The PDK used here is ASAP7 with modified .lib files: the timing, capacitance and power values were changed, while the .lef, .gds and wire RC files are unchanged. All results below are for the modified .lib, and differ from what the original PDK gives.

**src/rtl/mul_div_unit.sv**
```systemverilog
// Iterative RV32M multiply/divide unit; the divider exists only when MD_DIV_EN is defined.
// Latency: 34 cycles accept-to-Done (divide ops without MD_DIV_EN: Done 1 cycle after accept, result 0).
// Backpressure: MD_Busy stalls the core; MD_Start is sampled only in IDLE/DONE and is never queued.
module mul_div_unit #(
    parameter int DWIDTH = 32
) (
    input  logic              clk,
    input  logic              rst_n,
    input  logic [DWIDTH-1:0] MD_In_A,
    input  logic [DWIDTH-1:0] MD_In_B,
    input  logic [2:0]        MD_OP,
    input  logic              MD_Start,
    input  logic              MD_Kill,
    output logic              MD_Busy,
    output logic              MD_Done,
    output logic [DWIDTH-1:0] MD_Result
);

    localparam int W = DWIDTH;

    typedef enum logic [1:0] {IDLE, CALC, FIX, DONE} state_t;

    state_t          r_state;
    state_t          w_state_nxt;
    logic [4:0]      r_cnt;
    logic [2:0]      r_op;
    logic            r_neg;
    logic [W-1:0]    r_hi;
    logic [W-1:0]    r_lo;
    logic [W-1:0]    r_opd;
    logic            r_busy;
    logic            r_done;
    logic [W-1:0]    r_result;

    logic            w_accept;
    logic            w_quick;
    logic            w_a_signed;
    logic            w_b_signed;
    logic            w_a_neg;
    logic            w_b_neg;
    logic            w_b_zero;
    logic            w_neg;
    logic [W-1:0]    w_a_abs;
    logic [W-1:0]    w_b_abs;
    logic [W:0]      w_mul_sum;
    logic [2*W-1:0]  w_prod;
    logic [2*W-1:0]  w_prod_fix;
    logic [W-1:0]    w_fix_result;

    assign w_accept = MD_Start & ~MD_Kill & ((r_state == IDLE) | (r_state == DONE));

`ifdef MD_DIV_EN
    assign w_quick = 1'b0;
`else
    assign w_quick = MD_OP[2];
`endif

    always_ff @(posedge clk or negedge rst_n) begin
        if (!rst_n) begin
            r_state <= IDLE;
        end else begin
            r_state <= w_state_nxt;
        end
    end

    always_comb begin
        w_state_nxt = r_state;
        case (r_state)
            IDLE: if (w_accept) w_state_nxt = w_quick ? DONE : CALC;
            CALC: if (r_cnt == 5'd31) w_state_nxt = FIX;
            FIX:  w_state_nxt = DONE;
            DONE: w_state_nxt = w_accept ? (w_quick ? DONE : CALC) : IDLE;
            default: w_state_nxt = IDLE;
        endcase
        if (MD_Kill) w_state_nxt = IDLE;
    end

    // Operand conditioning: magnitudes plus the sign to restore in FIX.
    assign w_a_signed = (MD_OP == 3'b000) | (MD_OP == 3'b001) | (MD_OP == 3'b010) |
                        (MD_OP == 3'b100) | (MD_OP == 3'b110);
    assign w_b_signed = (MD_OP == 3'b000) | (MD_OP == 3'b001) |
                        (MD_OP == 3'b100) | (MD_OP == 3'b110);
    assign w_a_neg  = w_a_signed & MD_In_A[W-1];
    assign w_b_neg  = w_b_signed & MD_In_B[W-1];
    assign w_a_abs  = w_a_neg ? -MD_In_A : MD_In_A;
    assign w_b_abs  = w_b_neg ? -MD_In_B : MD_In_B;
    assign w_b_zero = (MD_In_B == '0);

    // Quotient of x/0 must stay all ones, so its sign is forced positive.
    always_comb begin
        w_neg = w_a_neg ^ w_b_neg;
        if (MD_OP[2]) begin
            w_neg = MD_OP[1] ? w_a_neg : ((w_a_neg ^ w_b_neg) & ~w_b_zero);
        end
    end

    assign w_mul_sum = {1'b0, r_hi} + (r_lo[0] ? {1'b0, r_opd} : {(W+1){1'b0}});

`ifdef MD_DIV_EN
    logic [W:0] w_div_shift;
    logic [W:0] w_div_diff;
    logic       w_div_ok;
    // Remainder stays below the divisor, so bit W of the difference is the borrow.
    assign w_div_shift = {r_hi, r_lo[W-1]};
    assign w_div_diff  = w_div_shift - {1'b0, r_opd};
    assign w_div_ok    = ~w_div_diff[W];
`endif

    assign w_prod     = {r_hi, r_lo};
    assign w_prod_fix = r_neg ? -w_prod : w_prod;

    always_comb begin
        w_fix_result = w_prod_fix[W-1:0];
        case (r_op)
            3'b001, 3'b010, 3'b011: w_fix_result = w_prod_fix[2*W-1:W];
`ifdef MD_DIV_EN
            3'b100, 3'b101:         w_fix_result = r_neg ? -r_lo : r_lo;
            3'b110, 3'b111:         w_fix_result = r_neg ? -r_hi : r_hi;
`endif
            default:                w_fix_result = w_prod_fix[W-1:0];
        endcase
    end

    always_ff @(posedge clk or negedge rst_n) begin
        if (!rst_n) begin
            r_cnt    <= '0;
            r_op     <= '0;
            r_neg    <= 1'b0;
            r_hi     <= '0;
            r_lo     <= '0;
            r_opd    <= '0;
            r_busy   <= 1'b0;
            r_done   <= 1'b0;
            r_result <= '0;
        end else begin
            r_busy <= (w_state_nxt == CALC) | (w_state_nxt == FIX);
            r_done <= (w_state_nxt == DONE);
            if (w_accept) begin
                r_op  <= MD_OP;
                r_neg <= w_neg;
                r_cnt <= '0;
                r_hi  <= '0;
                r_lo  <= MD_OP[2] ? w_a_abs : w_b_abs;
                r_opd <= MD_OP[2] ? w_b_abs : w_a_abs;
`ifndef MD_DIV_EN
                if (MD_OP[2]) r_result <= '0;
`endif
            end else if (r_state == CALC && !MD_Kill) begin
                r_cnt <= r_cnt + 5'd1;
`ifdef MD_DIV_EN
                if (r_op[2]) begin
                    r_hi <= w_div_ok ? w_div_diff[W-1:0] : w_div_shift[W-1:0];
                    r_lo <= {r_lo[W-2:0], w_div_ok};
                end else
`endif
                begin
                    r_hi <= w_mul_sum[W:1];
                    r_lo <= {w_mul_sum[0], r_lo[W-1:1]};
                end
            end else if (r_state == FIX && !MD_Kill) begin
                r_result <= w_fix_result;
            end
        end
    end

    assign MD_Busy   = r_busy;
    assign MD_Done   = r_done;
    assign MD_Result = r_result;

endmodule

```
**config.mk**
```make
export PLATFORM = asap7
export DESIGN_NAME = mul_div_unit
export DESIGN_NICKNAME = d
export VERILOG_FILES = /design/src/rtl/mul_div_unit.sv
export SDC_FILE = /design/constraint.sdc
export NUM_CORES = 1
export LEC_CHECK = 0
export ABC_AREA = 1
export CORE_MARGIN = 1
export CORE_UTILIZATION = 59
export CORNER = TC
export DETAILED_ROUTE_END_ITERATION = 16
export DONT_BUFFER_PORTS = 1
export GPL_TIMING_DRIVEN = 0
export PLACE_DENSITY = 0.82
export SLEW_MARGIN = 20
export SYNTH_ARGS = -nofsm -noshare
export SYNTH_HDL_FRONTEND = slang
export SYNTH_SLANG_ARGS = --single-unit
export TC_NLDM_LIB_FILES = /design/modified/asap7sc7p5t_AO_RVT_TT_nldm_211120.lib /design/modified/asap7sc7p5t_INVBUF_RVT_TT_nldm_220122.lib /design/modified/asap7sc7p5t_OA_RVT_TT_nldm_211120.lib /design/modified/asap7sc7p5t_SIMPLE_RVT_TT_nldm_211120.lib /design/modified/asap7sc7p5t_SEQ_RVT_TT_nldm_220123.lib
```
**constraint.sdc**
```tcl
# times in ps, capacitances in fF
create_clock -name clk -period 315 [get_ports clk]
set_input_delay 63 -clock clk [delete_from_list [all_inputs] [get_ports clk]]
set_output_delay 63 -clock clk [all_outputs]
set_load 0.5 [all_outputs]
```
**asap7_excerpts/config.mk**
```make
# Excerpt of asap7/config.mk
# A value set with ?= is a default, which the design's own settings replace.
export DONT_USE_CELLS          = *x1p*_ASAP7* *xp*_ASAP7*
export DONT_USE_CELLS          += SDF* ICG*
export MIN_ROUTING_LAYER       ?= M2
export MIN_CLK_ROUTING_LAYER   ?= M4
export MAX_ROUTING_LAYER       ?= M7
```
**asap7_excerpts/tech.lef**
```lef
# Excerpt of asap7/lef/asap7_tech_1x_201209.lef
LAYER M1
  TYPE ROUTING ;
  DIRECTION VERTICAL ;
  PITCH 0.036 ;
  WIDTH 0.018 ;
END M1
LAYER M2
  TYPE ROUTING ;
  DIRECTION HORIZONTAL ;
  WIDTH 0.018 ;
  PITCH 0.045 0.036 ;
END M2
LAYER M3
  TYPE ROUTING ;
  DIRECTION VERTICAL ;
  PITCH 0.036 ;
  WIDTH 0.018 ;
END M3
LAYER M4
  TYPE ROUTING ;
  DIRECTION HORIZONTAL ;
  PITCH 0.048 ;
  WIDTH 0.024 ;
END M4
LAYER M5
  TYPE ROUTING ;
  DIRECTION VERTICAL ;
  PITCH 0.048 ;
  WIDTH 0.024 ;
END M5
LAYER M6
  TYPE ROUTING ;
  DIRECTION HORIZONTAL ;
  PITCH 0.064 ;
  WIDTH 0.032 ;
END M6
LAYER M7
  TYPE ROUTING ;
  DIRECTION VERTICAL ;
  PITCH 0.064 ;
  WIDTH 0.032 ;
  TYPE ROUTING ;
  DIRECTION VERTICAL ;
END M7
# Excerpt of asap7/lef/asap7sc7p5t_28_R_1x_220121a.lef
SITE asap7sc7p5t
  CLASS CORE ;
  SIZE 0.054 BY 0.270 ;
END asap7sc7p5t
```
**asap7_excerpts/setRC.tcl**
```tcl
# Excerpt of asap7/setRC.tcl
# kohm/um and fF/um, for estimates until the routed wires are extracted.
set_layer_rc -layer M2 -resistance 4.62311E-02 -capacitance 1.84542E-01
set_layer_rc -layer M3 -resistance 3.63251E-02 -capacitance 1.53955E-01
set_layer_rc -layer M4 -resistance 2.03083E-02 -capacitance 1.89434E-01
set_layer_rc -layer M5 -resistance 1.93005E-02 -capacitance 1.71593E-01
set_layer_rc -layer M6 -resistance 1.18619E-02 -capacitance 1.76146E-01
set_layer_rc -layer M7 -resistance 1.25311E-02 -capacitance 1.47030E-01
set_wire_rc -signal -resistance 3.23151E-02 -capacitance 1.73323E-01
set_wire_rc -clock -resistance 5.13971E-02 -capacitance 1.44549E-01
```
**asap7_excerpts/modified/cells.lib**
```liberty
/* modified .lib: these are not the original PDK's values */
/* An excerpt, not the whole library; the values are the modified ones that the flow read. It holds,
   for a selection of cell families, the type with the most total area after synthesis (run 1). Some
   cells of the worst setup path after layout (run 1) are included. Some of that path's arcs have
   their delay table, with only the index points near the path's slews and loads. Where several
   tables fit an arc's edges, the slowest sets its delay; tables that set no delay on this path are
   left out. The other tables are samples, cut to their first index points. Units and nominal
   conditions, the same in each file, are given once. Other cells, attributes and tables are
   omitted. */
/* /design/modified/asap7sc7p5t_AO_RVT_TT_nldm_211120.lib (modified) */
library (asap7sc7p5t_AO_RVT_TT_nldm_211120) {
  delay_model : table_lookup;
  capacitive_load_unit (1,ff);
  leakage_power_unit : "1pW";
  time_unit : "1ps";
  voltage_unit : "1V";
  nom_voltage : 0.7;
  lu_table_template (delay_template_7x7_x1) {
    variable_1 : input_net_transition;
    variable_2 : total_output_net_capacitance;
  }
  power_lut_template (power_template_7x7_x1) {
    variable_1 : input_transition_time;
    variable_2 : total_output_net_capacitance;
  }
  cell (AO21x1_ASAP7_75t_R) {
    area : 0.08748;
    leakage_power () {
      value : 207.479;
    }
    pin (Y) {
      direction : output;
      function : "(A1 * A2) + (B)";
      internal_power () {
        related_pin : "B";
        when : "(!A1 * !A2)";
        rise_power (power_template_7x7_x1) {
          index_1 ("5, 10, 20");
          index_2 ("0.72, 1.44");
          values ( \
            "0.106126, 0.110382", \
            "0.101758, 0.105774", \
            "0.0974778, 0.100863" \
          );
        }
      }
    }
    pin (A1) {
      direction : input;
      capacitance : 0.45038;
    }
    pin (A2) {
      direction : input;
      capacitance : 0.461716;
    }
    pin (B) {
      direction : input;
      capacitance : 0.462297;
    }
  }
  cell (AOI21x1_ASAP7_75t_R) {
    area : 0.11664;
    pin (Y) {
      direction : output;
      function : "(!A1 * !B) + (!A2 * !B)";
      timing () {
        related_pin : "A1";
        timing_sense : negative_unate;
        timing_type : combinational;
        cell_rise (delay_template_7x7_x1) {
          index_1 ("10, 20");
          index_2 ("2.88, 5.76, 11.52, 23.04");
          values ( \
            "13.0234, 20.4614, 35.2043, 64.6347", \
            "14.6899, 22.1991, 36.9927, 66.3597" \
          );
        }
      }
    }
    pin (A1) {
      direction : input;
      capacitance : 0.901141;
    }
    pin (A2) {
      direction : input;
      capacitance : 0.780264;
    }
    pin (B) {
      direction : input;
      capacitance : 0.91884;
    }
  }
}
/* /design/modified/asap7sc7p5t_INVBUF_RVT_TT_nldm_220122.lib (modified) */
library (asap7sc7p5t_INVBUF_RVT_TT_nldm_211120) {
  lu_table_template (delay_template_7x7_x1) {
    variable_1 : input_net_transition;
    variable_2 : total_output_net_capacitance;
  }
  cell (BUFx12f_ASAP7_75t_R) {
    area : 0.26244;
    pin (Y) {
      direction : output;
      function : "A";
      timing () {
        related_pin : "A";
        timing_sense : positive_unate;
        timing_type : combinational;
        cell_rise (delay_template_7x7_x1) {
          index_1 ("10, 20, 40, 80");
          index_2 ("5.76, 11.52, 23.04");
          values ( \
            "18.9963, 21.8926, 26.9343", \
            "22.6173, 25.4997, 30.545", \
            "28.0694, 31.0267, 36.174", \
            "35.5632, 38.6438, 43.83" \
          );
        }
      }
    }
    pin (A) {
      direction : input;
      capacitance : 2.03831;
    }
  }
  cell (BUFx2_ASAP7_75t_R) {
    area : 0.0729;
    leakage_power () {
      value : 223.739;
    }
    pin (Y) {
      direction : output;
      function : "A";
    }
    pin (A) {
      direction : input;
      capacitance : 0.464823;
    }
  }
  cell (INVx1_ASAP7_75t_R) {
    area : 0.04374;
    leakage_power () {
      value : 63.9485;
    }
    pin (Y) {
      direction : output;
      function : "!A";
      timing () {
        related_pin : "A";
        timing_sense : negative_unate;
        timing_type : combinational;
        cell_fall (delay_template_7x7_x1) {
          index_1 ("40, 80, 160");
          index_2 ("0.72, 1.44");
          values ( \
            "15.1267, 20.3178", \
            "19.7875, 27.0384", \
            "25.6711, 35.6123" \
          );
        }
      }
    }
    pin (A) {
      direction : input;
      capacitance : 0.551736;
    }
  }
}
/* /design/modified/asap7sc7p5t_OA_RVT_TT_nldm_211120.lib (modified) */
library (asap7sc7p5t_OA_RVT_TT_nldm_211120) {
  lu_table_template (delay_template_7x7_x1) {
    variable_1 : input_net_transition;
    variable_2 : total_output_net_capacitance;
  }
  cell (OAI21x1_ASAP7_75t_R) {
    area : 0.11664;
    leakage_power () {
      value : 238.144;
    }
    pin (Y) {
      direction : output;
      function : "(!A1 * !A2) + (!B)";
      timing () {
        related_pin : "A2";
        timing_sense : negative_unate;
        timing_type : combinational;
        cell_rise (delay_template_7x7_x1) {
          index_1 ("10, 20");
          index_2 ("0.72, 1.44, 2.88");
          values ( \
            "11.8078, 14.6802, 20.385", \
            "14.2999, 17.3808, 23.0847" \
          );
        }
      }
    }
    pin (A1) {
      direction : input;
      capacitance : 1.09015;
    }
    pin (A2) {
      direction : input;
      capacitance : 0.933447;
    }
    pin (B) {
      direction : input;
      capacitance : 1.22568;
    }
  }
}
/* /design/modified/asap7sc7p5t_SIMPLE_RVT_TT_nldm_211120.lib (modified) */
library (asap7sc7p5t_SIMPLE_RVT_TT_nldm_211120) {
  lu_table_template (delay_template_7x7_x1) {
    variable_1 : input_net_transition;
    variable_2 : total_output_net_capacitance;
  }
  power_lut_template (power_template_7x7_x1) {
    variable_1 : input_transition_time;
    variable_2 : total_output_net_capacitance;
  }
  cell (AND2x2_ASAP7_75t_R) {
    area : 0.08748;
    leakage_power () {
      value : 356.491;
    }
    pin (Y) {
      direction : output;
      function : "(A * B)";
      timing () {
        related_pin : "B";
        timing_sense : positive_unate;
        timing_type : combinational;
        cell_fall (delay_template_7x7_x1) {
          index_1 ("10, 20");
          index_2 ("1.44, 2.88");
          values ( \
            "14.4885, 16.6667", \
            "17.0607, 19.2247" \
          );
        }
      }
      internal_power () {
        related_pin : "B";
        rise_power (power_template_7x7_x1) {
          index_1 ("5, 10, 20");
          index_2 ("1.44, 2.88");
          values ( \
            "0.203113, 0.212308", \
            "0.199189, 0.208284", \
            "0.192123, 0.197401" \
          );
        }
      }
    }
    pin (A) {
      direction : input;
      capacitance : 0.376994;
    }
    pin (B) {
      direction : input;
      capacitance : 0.410531;
    }
  }
  cell (FAx1_ASAP7_75t_R) {
    area : 0.20412;
    leakage_power () {
      value : 316.162;
    }
    pin (CON) {
      direction : output;
      function : "(!A * !B) + (!A * !CI) + (!B * !CI)";
      timing () {
        related_pin : "CI";
        timing_sense : negative_unate;
        timing_type : combinational;
        when : "(!A * B)";
        cell_rise (delay_template_7x7_x1) {
          index_1 ("10, 20");
          index_2 ("0.72, 1.44");
          values ( \
            "21.8788, 28.2066", \
            "25.1684, 31.5913" \
          );
        }
      }
    }
    pin (SN) {
      direction : output;
      function : "(A * B * !CI) + (A * !B * CI) + (!A * B * CI) + (!A * !B * !CI)";
    }
    pin (A) {
      direction : input;
      capacitance : 1.27887;
    }
    pin (B) {
      direction : input;
      capacitance : 1.3977;
    }
    pin (CI) {
      direction : input;
      capacitance : 1.04612;
    }
  }
  cell (NAND2x1_ASAP7_75t_R) {
    area : 0.08748;
    leakage_power () {
      value : 129.554;
    }
    pin (Y) {
      direction : output;
      function : "(!A) + (!B)";
      timing () {
        related_pin : "A";
        timing_sense : negative_unate;
        timing_type : combinational;
        cell_rise (delay_template_7x7_x1) {
          index_1 ("5, 10");
          index_2 ("0.72, 1.44, 2.88");
          values ( \
            "12.8676, 16.5432, 23.7123", \
            "14.9947, 18.791, 25.9361" \
          );
        }
      }
    }
    pin (A) {
      direction : input;
      capacitance : 0.851557;
    }
    pin (B) {
      direction : input;
      capacitance : 0.851685;
    }
  }
  cell (NOR2x1_ASAP7_75t_R) {
    area : 0.08748;
    leakage_power () {
      value : 113.247;
    }
    pin (Y) {
      direction : output;
      function : "(!A * !B)";
      timing () {
        related_pin : "A";
        timing_sense : negative_unate;
        timing_type : combinational;
        cell_fall (delay_template_7x7_x1) {
          index_1 ("40, 80");
          index_2 ("0.72, 1.44");
          values ( \
            "15.755, 19.1312", \
            "21.3032, 25.5854" \
          );
        }
      }
    }
    pin (A) {
      direction : input;
      capacitance : 0.981333;
    }
    pin (B) {
      direction : input;
      capacitance : 0.996836;
    }
  }
  cell (OR3x1_ASAP7_75t_R) {
    area : 0.08748;
    leakage_power () {
      value : 172.876;
    }
    pin (Y) {
      direction : output;
      function : "(A) + (B) + (C)";
      timing () {
        related_pin : "A";
        timing_sense : positive_unate;
        timing_type : combinational;
        cell_rise (delay_template_7x7_x1) {
          index_1 ("5, 10, 20");
          index_2 ("0.72, 1.44");
          values ( \
            "13.8369, 17.0196", \
            "15.5796, 18.7563", \
            "18.5696, 21.754" \
          );
        }
      }
    }
    pin (A) {
      direction : input;
      capacitance : 0.532358;
    }
    pin (B) {
      direction : input;
      capacitance : 0.497756;
    }
    pin (C) {
      direction : input;
      capacitance : 0.498013;
    }
  }
  cell (TIEHIx1_ASAP7_75t_R) {
    area : 0.04374;
    leakage_power () {
      value : 1.28894;
    }
    pin (H) {
      direction : output;
      function : "1";
    }
  }
  cell (XOR2x2_ASAP7_75t_R) {
    area : 0.16038;
    leakage_power () {
      value : 519.27;
    }
    pin (Y) {
      direction : output;
      function : "(A * !B) + (!A * B)";
      timing () {
        related_pin : "A";
        timing_sense : positive_unate;
        timing_type : combinational;
        when : "!B";
        cell_rise (delay_template_7x7_x1) {
          index_1 ("5, 10");
          index_2 ("1.44, 2.88");
          values ( \
            "16.5741, 19.385", \
            "17.442, 20.251" \
          );
        }
      }
    }
    pin (A) {
      direction : input;
      capacitance : 0.856378;
    }
    pin (B) {
      direction : input;
      capacitance : 0.903989;
    }
  }
}
/* /design/modified/asap7sc7p5t_SEQ_RVT_TT_nldm_220123.lib (modified) */
library (asap7sc7p5t_SEQ_RVT_TT_nldm_220123) {
  lu_table_template (delay_template_7x7) {
    variable_1 : input_net_transition;
    variable_2 : total_output_net_capacitance;
  }
  power_lut_template (passive_power_template_7x1) {
    variable_1 : input_transition_time;
  }
  cell (DFFASRHQNx1_ASAP7_75t_R) {
    area : 0.37908;
    leakage_power () {
      value : 571.339;
    }
    pin (QN) {
      direction : output;
      function : "IQN";
      timing () {
        related_pin : "CLK";
        timing_sense : non_unate;
        timing_type : rising_edge;
        cell_rise (delay_template_7x7) {
          index_1 ("10, 20");
          index_2 ("1.44, 2.88");
          values ( \
            "56.4497, 64.7285", \
            "59.7213, 67.9911" \
          );
        }
      }
    }
    pin (CLK) {
      direction : input;
      capacitance : 0.407351;
      internal_power () {
        when : "(!D * !RESETN * !SETN * !QN)";
        rise_power (passive_power_template_7x1) {
          index_1 ("5, 10, 20");
          values ( \
            "0.299056, 0.295801, 0.290335" \
          );
        }
      }
    }
    pin (D) {
      direction : input;
      capacitance : 0.494278;
    }
    pin (RESETN) {
      direction : input;
      capacitance : 0.651015;
    }
    pin (SETN) {
      direction : input;
      capacitance : 0.949916;
    }
    ff (IQN,IQNN) {
      clear : "!SETN";
      clocked_on : "CLK";
      next_state : "!D";
      preset : "!RESETN";
    }
  }
}
```
The following results are with the modified .lib, not the original.
The excerpt's cells in the synthesized netlist (run 1)
Instances and area
  DFFASRHQNx1: number 141, total area 53.450 sq um
  AO21x1: number 220, total area 19.246 sq um
  AND2x2: number 201, total area 17.583 sq um
  AOI21x1: number 127, total area 14.813 sq um
  NOR2x1: number 147, total area 12.860 sq um
  INVx1: number 253, total area 11.066 sq um
  XOR2x2: number 68, total area 10.906 sq um
  OAI21x1: number 59, total area 6.882 sq um
  BUFx2: number 88, total area 6.415 sq um
  NAND2x1: number 44, total area 3.849 sq um
  OR3x1: number 10, total area 0.875 sq um
  BUFx12f: number 3, total area 0.787 sq um
  FAx1: number 1, total area 0.204 sq um
  TIEHIx1: number 1, total area 0.044 sq um
  other types (35): number 419, total area 48.799 sq um
  all cells: number 1782, total area 207.780 sq um

Cell delays on the worst setup path of the routed design (run 1)
With extracted wires. A load is pins plus wire; the timer also models wire resistance, so a delay can differ from the table's value at that load.
Launch
  kind: flip-flop to flip-flop
  clock arrival at the launching flip-flop: 95.9 ps
Arcs
  DFFASRHQNx1: timing arc CLK->QN, transitions rise->rise, input wire delay 0.0 ps, input slew 17.2 ps, output load 2.07 fF, arc delay 62.4 ps, output arrival 158.2 ps
  BUFx12f: timing arc A->Y, transitions rise->rise, input wire delay 0.2 ps, input slew 31.5 ps, output load 9.18 fF, arc delay 27.1 ps, output arrival 185.5 ps
  BUFx12f: timing arc A->Y, transitions rise->rise, input wire delay 0.5 ps, input slew 14.8 ps, output load 9.80 fF, arc delay 22.0 ps, output arrival 208.0 ps
  NOR2x2: timing arc B->Y, transitions rise->fall, input wire delay 2.4 ps, input slew 16.8 ps, output load 1.78 fF, arc delay 10.1 ps, output arrival 220.5 ps
  FAx1: timing arc CI->CON, transitions fall->rise, input wire delay 0.1 ps, input slew 16.2 ps, output load 1.37 fF, arc delay 29.7 ps, output arrival 250.3 ps
  INVx1: timing arc A->Y, transitions rise->fall, input wire delay 0.1 ps, input slew 50.9 ps, output load 0.74 fF, arc delay 16.6 ps, output arrival 267.0 ps
  AOI211x1: timing arc A1->Y, transitions fall->rise, input wire delay 0.1 ps, input slew 18.2 ps, output load 1.07 fF, arc delay 12.2 ps, output arrival 279.2 ps
  NOR2x1: timing arc B->Y, transitions rise->fall, input wire delay 0.1 ps, input slew 15.7 ps, output load 2.25 fF, arc delay 14.0 ps, output arrival 293.3 ps
  AND2x2: timing arc B->Y, transitions fall->fall, input wire delay 0.2 ps, input slew 19.1 ps, output load 1.45 fF, arc delay 16.8 ps, output arrival 310.2 ps
  AO21x2: timing arc A2->Y, transitions fall->fall, input wire delay 0.1 ps, input slew 7.1 ps, output load 3.79 fF, arc delay 19.1 ps, output arrival 329.5 ps
  AOI21x1: timing arc A1->Y, transitions fall->rise, input wire delay 0.6 ps, input slew 13.4 ps, output load 7.92 fF, arc delay 26.0 ps, output arrival 356.0 ps
  NOR2x1: timing arc A->Y, transitions rise->fall, input wire delay 1.4 ps, input slew 51.0 ps, output load 1.00 fF, arc delay 18.7 ps, output arrival 376.2 ps
  OAI21x1: timing arc A2->Y, transitions fall->rise, input wire delay 0.1 ps, input slew 18.3 ps, output load 0.52 fF, arc delay 13.0 ps, output arrival 389.2 ps
  AO21x2: timing arc A2->Y, transitions rise->rise, input wire delay 0.0 ps, input slew 15.3 ps, output load 0.53 fF, arc delay 13.9 ps, output arrival 403.2 ps
End of the path
  arrival time: 403.3 ps
  required time: 391.1 ps
  setup slack: -12.2 ps

The following results are with the modified .lib, not the original.
==> key figures, run 1 <==
Outcome
  • Status: finished, violations left
  • Failing checks: negative setup slack

Floorplanning
  • Die Wd: 20.77 µm
  • Die Y: 20.77 µm
  • Starting Density: 59.52%
  • Total die area: 431.2 µm²
  • IO Pins: 105
  • Total core area: 349.1 µm²
  • Std-Cell Rows: 69

Setup path
  • CP arrival: 403 ps
  • Critical path class: reg -> reg
  • Reg2Reg Depth: 13
  • Worst EP required: 391 ps
  • CP max FO: 8
  • CP Capture Type: register
  • Worst Setup Start Kind: register

CTS
  • TritonCTS Sinks: 141
  • Root buffer cell: BUFx4
  • CTS max path bufs: 2
  • Num CTS Buffers: 17
  • Clock edge transition at the registers on the reported setup and hold paths: 19 ps
  • CTS tree: built
  • Clock Latency Late Sink: 97 ps
  • H-Tree Depth: 4

STA
  • Skew final: 7.083 ps
  • Headroom to the max-slew limit: 57.93%
  • Fin. max-slew vios: 0
  • RSZ-0062 raised after global routing: true
  • Final Setup Violations: 8
  • F_max: 3056 MHz
  • Period utilization: 103.9%
  • Tmin final: 327.2 ps
  • Hold WS: 3.143 ps
  • Slew @ Worst Pin: 134.6 ps
  • Final count of hold timing violations: 0
  • Post-route setup TNS: -52.03 ps
  • Final WS setup: -12.18 ps

Routing
  • Initial DRC Count: 505
  • DRC viols: 0
  • Final wirelength: 5.912 mm
  • Avg WL per Cell: 2.682 µm
  • Pre-antenna DRT Iters: 4
  • DRT antenna net count: 0
  • DR vias: 17710
  • Vias per cell: 8.034

Yosys
  • Netlist Area Pre-Place: 207.8 µm²
  • Async S/R FF share, synth: 100.0%
  • Yosys reg bits: 141
  • Top cell type's share of synthesized area: 25.72%
  • Synth area leaders: DFFASRHQNx1 (26%), AO21x1 (9.3%), AND2x2 (8.5%)
  • Area leader, netlist: DFFASRHQNx1
  • Synth cell types: 49
  • Main synth FF type: DFFASRHQNx1
  • Seq/Total Area, Yosys: 25.72%
  • Gate Count Post-Synth: 1782
  • Ys Warns: 1
  • Syn Area/Cell: 0.1166 µm²

Final layout
  • Number of fill cells in the layout: 1768
  • Share of cells above drive strength 1: 33.16%
  • Finished layout cell area: 236.0 µm²
  • Area added between synthesis and finish: 13.58%
  • # diodes: 0
  • Final net count: 2125

Global routing
  • First-pass GRT wire length: 8.687 mm
  • Tot GR Track Use: 16.33%
  • GRT overflow: 0
  • Largest net degree at the start of global routing: 142
  • Number of global-route vias before repair: 15660

Placement
  • Port Buffers: 0
  • Dpl hpwl: 4.708 mm
  • Gpl congestion: 0.6787
  • Placed cell areas: 217.9 µm²

Power
  • Tot Pwr: 4.470 mW
  • P_leak: 341.6 nW
  • Power per cell area: 18940 nW/µm²
  • Peak supply drop: 6.106 mV

Hold path
  • Worst hold path type: in -> reg
  • Hold Path Depth: 4

Run
  • Max Cap Viol: 0
==> placed cells by master (no fill, tap or decap), drive strengths merged <==
cell,instances
OAI22,8
FA,1
NOR3,3
AO211,2
AOI22,20
AO21,234
OA21,56
NOR2,158
INV,272
OA22,1
NAND3,1
AND3,125
AO32,13
XOR2,72
AOI21,127
AND4,35
AO31,3
OR4,1
OAI21,59
NAND2,44
CKINVDC,2
AND2,211
AO221,31
OR3,10
BUF,242
AOI211,7
AOI221,14
DFFASRHQN,141
OA211,1
AO22,14
TIEHI,141
AND5,3
OR2,7
XNOR2,7
==> state kept, by name, indices dropped and copies added, names as in the netlist <==
register / cells
MD_Busy: 1
MD_Done: 1
MD_Result: 32
r_cnt: 5
r_hi: 32
r_lo: 32
r_neg: 1
r_op: 3
r_opd: 32
r_state: 2
==> per-layer routing <==
| layer | up-vias | wire, µm | global-route usage (%) | part of all wire (%) |
|---|---|---|---|---|
| M1 | 6354 | - | - | - |
| M6 | 0 | 5 | 0 | 0.085 |
| M2 | 9410 | 1746 | 35.64 | 30 |
| M3 | 1766 | 2942 | 34.46 | 50 |
| M5 | 10 | 183 | 3.959 | 3.1 |
| M7 | - | 0 | 0 | 0 |
| M4 | 167 | 1033 | 5.413 | 17 |
==> layout make-up <==
cell class / instances / area, µm² / share of cell area [%]
timing repair buffer: 113 / 9.929 / 4.207
tap: 138 / 4.024 / 1.705
buffer: 105 / 9.331 / 3.954
inverter: 266 / 12.03 / 5.097
clock inverter: 8 / 1.079 / 0.4572
tie: 141 / 6.167 / 2.613
sequential: 141 / 53.45 / 22.65
clock buffer: 24 / 5.118 / 2.169
multi-input combinational: 1268 / 134.9 / 57.15
==> through the flow <==
stage / std cells / setup slack [ps] / utilization, %
floorplan: 1922 / -6.346 / -
global placement: 2060 / -39.75 / 62.43
detailed placement: 2060 / -46.14 / 62.43
CTS: 2178 / -2.384 / 66.30
global route: 2204 / -17.07 / 67.60
finish: 2204 / -12.18 / 67.60
==> final timing paths <==
| check | startpoint | to | slack (ps) |
|---|---|---|---|
| worst max-delay path | r_lo[0] | r_hi[25] | -12 |
| worst min-delay path | MD_In_A[11] | r_lo[11] | 3 |
| worst max register to register | r_lo[0] | r_hi[25] | -12 |
| worst min register to register | r_cnt[1] | r_cnt[1] | 56 |
| max in group asynchronous | rst_n | MD_Done | 154 |
| min in group asynchronous | rst_n | r_opd[7] | 15 |
==> power breakdown <==
| part | internal (mW) | total [mW] | switching, mW |
|---|---|---|---|
| clock | 0.278 | 0.490 | 0.212 |
| combinational | 1.37 | 2.79 | 1.43 |
| sequential | 0.911 | 1.19 | 0.277 |
| total | 2.56 | 4.47 | 1.91 |
==> Yosys cell counts (10+ instances only) <==
cell,number
OAI21x1,59
INVx1,253
NOR2x1,147
BUFx2,88
AND2x2,201
OA21x2,56
AND3x1,119
AND2x4,10
AO21x1,220
INVx2,10
OR3x1,10
AO21x2,14
DFFASRHQNx1,141
AND4x1,35
NOR2x2,11
AO32x1,13
XOR2x2,68
NAND2x1,44
AOI22x1,20
AOI21x1,127
AO22x1,11
AO221x1,31
AOI221x1,14
==> worst max-delay path: stages (launching register included) <==
cell	delay [ps]
DFFASRHQNx1	62
BUFx12f	27
BUFx12f	22
NOR2x2	10
FAx1	30
INVx1	17
AOI211x1	12
NOR2x1	14
AND2x2	17
AO21x2	19
AOI21x1	26
NOR2x1	19
OAI21x1	13
AO21x2	14
==> cell families after synthesis <==
family          after synthesis  synth area share [%]
flops                       141                 25.72
compound gates              590                 31.57
fa+ha+maj                     1               0.09824
other cells                   1               0.02105
xor+xnor                     79                 6.133
buf+inv                     372                 10.06
simple gates                598                 26.39
==> repair_timing <==
action | in CTS | in global routing
endpoints found under the setup margin | 14 | 46
hold buffers | 69 | 9
pin swaps | 13 | 24
gates cloned | 2 | 0
hold endpoints to repair | 189 | 15
setup buffers | 16 | 15
Power figures use the tool's default switching activity.
==> run 2: changes to the inputs <==
Settings changed: CORE_ASPECT_RATIO set to 2, CORE_UTILIZATION 59 to 60, CTS_BUF_LIST set to BUFx4_ASAP7_75t_R BUFx8_ASAP7_75t_R, PLACE_DENSITY 0.82 to 0.83.
The following results are with the modified .lib, not the original.
==> key figures, run 2 (synthesized netlist as in run 1, its figures left out) <==
Outcome
  • Status: finished, violations left
  • Failing checks: negative hold slack, negative setup slack

Routing
  • Final wirelength: 6.275 mm (+6.1%)
  • Vias per cell: 7.933 (-1.3%)
  • M2 wire length: 1.386 mm (-21%)
  • Initial DRC Count: 410 (-19%)
  • DRT antenna net count: 0 (unchanged)
  • DRC viols: 0 (unchanged)
  • Pre-antenna DRT Iters: 4 (unchanged)
  • Routed length on M3: 3.450 mm (+17%)
  • Avg WL per Cell: 2.884 µm (+7.5%)
  • DR WL M4: 640 µm (-38%)
  • DR vias: 17260 (-2.5%)

Placement
  • Dpl hpwl: 5.295 mm (+12%)
  • Port Buffers: 0 (unchanged)
  • Gpl congestion: 0.6917 (+1.9%)
  • Placement Setup Slack: -57.97 ps (-11.83 ps)

Setup path
  • CP peak stage delay: 65 ps (+3 ps)
  • CP Capture Type: register
  • Ordered cell list for the critical path: BUFx12f > INVx8 > AND3x2 > FAx1 > INVx1 > AOI211x1 > NOR2x1 > AND2x2 > AO21x2 > AOI21x1 > NOR2x2 > NOR2x1 > AOI21x1 > AO21x2
  • CP max FO: 6 (-2)
  • Reg2Reg Depth: 14 (+1)
  • Critical path class: reg -> reg
  • Worst path depth: 14 (+1)
  • CP bufs+invs: 3 (unchanged)
  • CP arrival: 379 ps (-25 ps)
  • Worst EP required: 369 ps (-22 ps)
  • Worst Setup Start Kind: register
  • Slowest CP cell: DFFASRHQNx1
  • Delay-heaviest family, CP: simple AND/OR/NAND/NOR gates

Floorplanning
  • Die Wd: 15.16 µm (-27%)
  • Starting Density: 60.46% (+0.94 points)
  • IO Pins: 105 (unchanged)
  • Std-Cell Rows: 97 (+41%)
  • Total die area: 429.2 µm² (-0.47%)
  • Total core area: 343.7 µm² (-1.6%)
  • Die Y: 28.32 µm (+36%)

Power
  • Peak supply drop: 5.447 mV (-11%)
  • P_leak: 320.1 nW (-6.3%)
  • Power per cell area: 18810 nW/µm² (-0.67%)
  • Tot Pwr: 4.285 mW (-4.1%)

STA
  • Period utilization: 102.9% (-0.92 points)
  • Final Setup Violations: 11 (+3)
  • F_max: 3084 MHz (+0.90%)
  • Tmin final: 324.3 ps (-2.906 ps)
  • Fin. max-slew vios: 0 (unchanged)
  • Slew @ Worst Pin: 146.5 ps (+11.91 ps)
  • Final WS setup: -9.275 ps (+2.906 ps)
  • RSZ-0062 raised after global routing: true
  • Skew final: 5.474 ps (-1.608 ps)
  • Headroom to the max-slew limit: 54.21% (-3.7 points)
  • Final count of hold timing violations: 1 (+1)
  • Hold WS: -1.962 ps (-5.105 ps)

Hold path
  • Worst hold path type: in -> async

Global routing
  • Tot GR Track Use: 17.60% (+1.3 points)
  • Largest net degree at the start of global routing: 142 (unchanged)
  • Number of global-route vias before repair: 16320 (+4.2%)
  • GRT overflow: 0 (unchanged)
  • First-pass GRT wire length: 9.044 mm (+4.1%)

Final layout
  • # diodes: 0 (unchanged)
  • Final net count: 2042 (-3.9%)
  • Most common cell after layout, fill and taps aside: INVx1
  • Final Util: 66.28% (-1.3 points)
  • Area added between synthesis and finish: 9.627%
  • Share of cells above drive strength 1: 29.67% (-3.5 points)
  • Most frequent cells in the layout: INVx1 (251), AO21x1 (218), AND2x2 (201)

CTS
  • CTS tree: built
  • CTS max path bufs: 2 (unchanged)
  • Num CTS Buffers: 17 (unchanged)
  • H-Tree Depth: 4 (unchanged)
  • Clock Latency Late Sink: 73 ps (-24 ps)
  • Root buffer cell: BUFx8
  • Clock edge transition at the registers on the reported setup and hold paths: 18 ps (about the same)
  • TritonCTS Sinks: 141 (unchanged)

Run
  • Max Cap Viol: 0 (unchanged)
[run 2: area by class of cell]
cell class              instances  area [µm²]
multi-input cells            1268       134.2
fillers                      1890       115.9
flip-flops and latches        141       53.45
inverters                     266       11.98
plain buffers                 101       8.413
tie cells                     141       6.167
well taps                     194       5.657
repair buffers                 34       3.470
clock buffers                  18       3.076
clock inverters                13       1.341
[run 2: per-layer routing]
layer  GRT usage (%)  vias up  share of wire [%]
M7            0.4297        -               0.13
M6                 0        2              0.080
M5             14.38        6                 12
M4             4.382      352                 10
M3             40.77     1496                 55
M2             25.71     9216                 22
M1                 -     6191                  -
[run 2: final timing paths]
path	endpoint	slack, ps	from
worst max register to register	r_hi[17]	-9	r_lo[0]
worst min register to register	MD_Result[14]	57	MD_Result[14]
worst max-delay path	r_hi[17]	-9	r_lo[0]
max in group asynchronous	r_cnt[0]	175	rst_n
min in group clk	r_opd[9]	4	MD_In_B[9]
worst min-delay path	MD_Done	-2	rst_n
[run 2: per-stage QoR]
stage	setup TNS, ps	cells	cell area, µm²	hold WS [ps]
floorplan	-17.04	1922	213.9	42.47
CTS	-12.53	2170	226.6	0.8741
detailed placement	-448.1	2116	219.6	45.04
global placement	-345.1	2116	219.6	45.03
finish	-47.08	2176	227.8	-1.962
global route	-162.8	2176	227.8	0.05151
[run 2: report_power, final]
part	internal, mW	switching, mW
registers	0.910	0.274
clock network	0.172	0.208
logic	1.29	1.43
[run 2: what timing repair did]
action,4_1_cts,5_1_grt
hold endpoints to repair,149,0
hold buffers,7,0
gates cloned,1,0
setup endpoints to repair,19,41
setup buffers,18,7
pin swaps,16,9
==> run 3: changes to the inputs <==
Settings changed: RECOVER_POWER set to 25.
The following results are with the modified .lib, not the original.
==> key figures, run 3 (synthesized netlist as in run 1, its figures left out) <==
CTS
  • TritonCTS Sinks: 141 (unchanged)
  • H-Tree Depth: 4 (unchanged)
  • Clock Latency Late Sink: 73 ps (about the same)
  • Root buffer cell: BUFx8
  • Num CTS Buffers: 17 (unchanged)
  • CTS max path bufs: 2 (unchanged)
  • Clock edge transition at the registers on the reported setup and hold paths: 18 ps (about the same)
  • CTS tree: built

Global routing
  • Grt peak-use layer: M3
  • GRT M3 Usage: 40.77% (unchanged)
  • Tot GR Track Use: 17.60% (unchanged)
  • Largest net degree at the start of global routing: 142 (unchanged)
  • M2 usage: 25.71% (unchanged)
  • GRT overflow: 0 (unchanged)
  • First-pass GRT wire length: 9.044 mm (unchanged)
  • Grt M4 use: 4.382% (unchanged)
  • Number of global-route vias before repair: 16320 (unchanged)

STA
  • Period utilization: 102.9% (unchanged)
  • Final count of hold timing violations: 0 (-1)
  • Slew @ Worst Pin: 330.6 ps (+184.1 ps)
  • Final Setup Violations: 11 (unchanged)
  • Fin. max-slew vios: 66 (+66)
  • Skew final: 5.474 ps (unchanged)
  • Tmin final: 324.3 ps (unchanged)
  • Post-route setup TNS: -47.08 ps (unchanged)
  • Headroom to the max-slew limit: -3.327% (-58 points)
  • F_max: 3084 MHz (unchanged)
  • Final WS setup: -9.275 ps (unchanged)
  • RSZ-0062 raised after global routing: true

Routing
  • Vias per cell: 7.933 (unchanged)
  • DRC viols: 0 (unchanged)
  • DR vias: 17260 (unchanged)
  • Routed length on M3: 3.450 mm (unchanged)
  • M2 wire length: 1.386 mm (unchanged)
  • DR WL M4: 640 µm (unchanged)
  • Final wirelength: 6.275 mm (unchanged)
  • Initial DRC Count: 410 (unchanged)
  • DRT antenna net count: 0 (unchanged)
  • Pre-antenna DRT Iters: 4 (unchanged)
  • Avg WL per Cell: 2.884 µm (unchanged)

Final layout
  • Area added between synthesis and finish: 9.578% (about the same)
  • # diodes: 0 (unchanged)
  • Most common cell after layout, fill and taps aside: INVx1
  • Final net count: 2042 (unchanged)
  • Most frequent cells in the layout: INVx1 (251), AO21x1 (218), AND2x2 (201)
  • Share of cells above drive strength 1: 29.67% (unchanged)

Setup path
  • Worst EP required: 369 ps (about the same)
  • Slowest CP cell: DFFASRHQNx1
  • Ordered cell list for the critical path: BUFx12f > INVx8 > AND3x2 > FAx1 > INVx1 > AOI211x1 > NOR2x1 > AND2x2 > AO21x2 > AOI21x1 > NOR2x2 > NOR2x1 > AOI21x1 > AO21x2
  • CP arrival: 379 ps (about the same)
  • Critical path class: reg -> reg
  • Worst Setup Start Kind: register
  • CP max FO: 6 (unchanged)
  • CP Capture Type: register
  • CP peak stage delay: 65 ps (about the same)

Placement
  • Gpl congestion: 0.6917 (unchanged)
  • Port Buffers: 0 (unchanged)
  • Dpl hpwl: 5.295 mm (unchanged)

Floorplanning
  • Std-Cell Rows: 97 (unchanged)
  • Die Y: 28.32 µm (unchanged)
  • Total die area: 429.2 µm² (unchanged)
  • Starting Density: 60.46% (unchanged)
  • IO Pins: 105 (unchanged)
  • Die Wd: 15.16 µm (unchanged)
  • Total core area: 343.7 µm² (unchanged)

Power
  • Peak supply drop: 5.448 mV (about the same)
  • Tot Pwr: 4.286 mW (about the same)
  • P_leak: 319.8 nW (about the same)
  • Power per cell area: 18820 nW/µm² (about the same)

Outcome
  • Failing checks: max-slew violations, negative setup slack
  • Status: finished, violations left

Hold path
  • Worst hold path type: in -> reg

Run
  • Max Cap Viol: 0 (unchanged)
## run 3: cell types whose count changed in the layout (fill, tap and decap cells not counted)
cell / previous run / this run
BUFx2: 87 / 88
BUFx8: 18 / 17
## run 3: final cells by class
type | instances | area [µm²]
inverters | 266 | 11.98
repair buffers | 34 | 3.368
fillers | 1890 | 116.0
well taps | 194 | 5.657
tie cells | 141 | 6.167
clock inverters | 13 | 1.341
flip-flops and latches | 141 | 53.45
plain buffers | 101 | 8.413
multi-input cells | 1268 | 134.2
clock buffers | 18 | 3.076
## run 3: path summary, 6_finish.rpt
kind | endpoint | cells past startpoint | startpoint | slack [ps]
worst max-delay path | r_hi[17] | 14 | r_lo[0] | -9
worst min register to register | MD_Result[14] | 1 | MD_Result[14] | 57
min in group asynchronous | MD_Done | 1 | rst_n | 55
worst max register to register | r_hi[17] | 14 | r_lo[0] | -9
max in group asynchronous | r_cnt[0] | 2 | rst_n | 63
worst min-delay path | r_opd[9] | 2 | MD_In_B[9] | 4
## run 3: where the power goes
part | internal (mW) | leakage [nW] | switching, mW
logic | 1.29 | 266 | 1.43
clock network | 0.172 | 8.50 | 0.208
registers | 0.910 | 45.6 | 0.274
## run 3: per-stage QoR
step / instances / setup WS, ps / area, µm² / utilization [%] / hold slack (ps)
floorplan: 1922 / -6.346 / 213.9 / - / 42.47
global placement: 2116 / -50.73 / 219.6 / 63.89 / 45.03
detailed placement: 2116 / -57.97 / 219.6 / 63.89 / 45.04
CTS: 2170 / -3.176 / 226.6 / 65.95 / 0.8741
global route: 2176 / -19.30 / 227.7 / 66.25 / 0.9969
finish: 2176 / -9.275 / 227.7 / 66.25 / 3.692
## run 3: what timing repair did
action	4_1_cts	5_1_grt
setup endpoints to repair	19	41
setup buffers	18	7
pin swaps	16	9
gates cloned	1	0
hold buffers	7	0
hold endpoints to repair	149	0
## run 3: worst max-delay path: cells and delay by family (launching register included)
kind                       cells  cell delay (ps)
AOI/OAI and AO/OA              5               71
and+or+nand+nor                5               80
adders and majority gates      1               26
DFF                            1               65
buffers and inverters          3               58
## run 3: routing by layer
layer / up-vias / share of wire, %
M1: 6191 / -
M5: 6 / 12
M6: 2 / 0.080
M4: 352 / 10
M2: 9216 / 22
M7: - / 0.13
M3: 1496 / 55
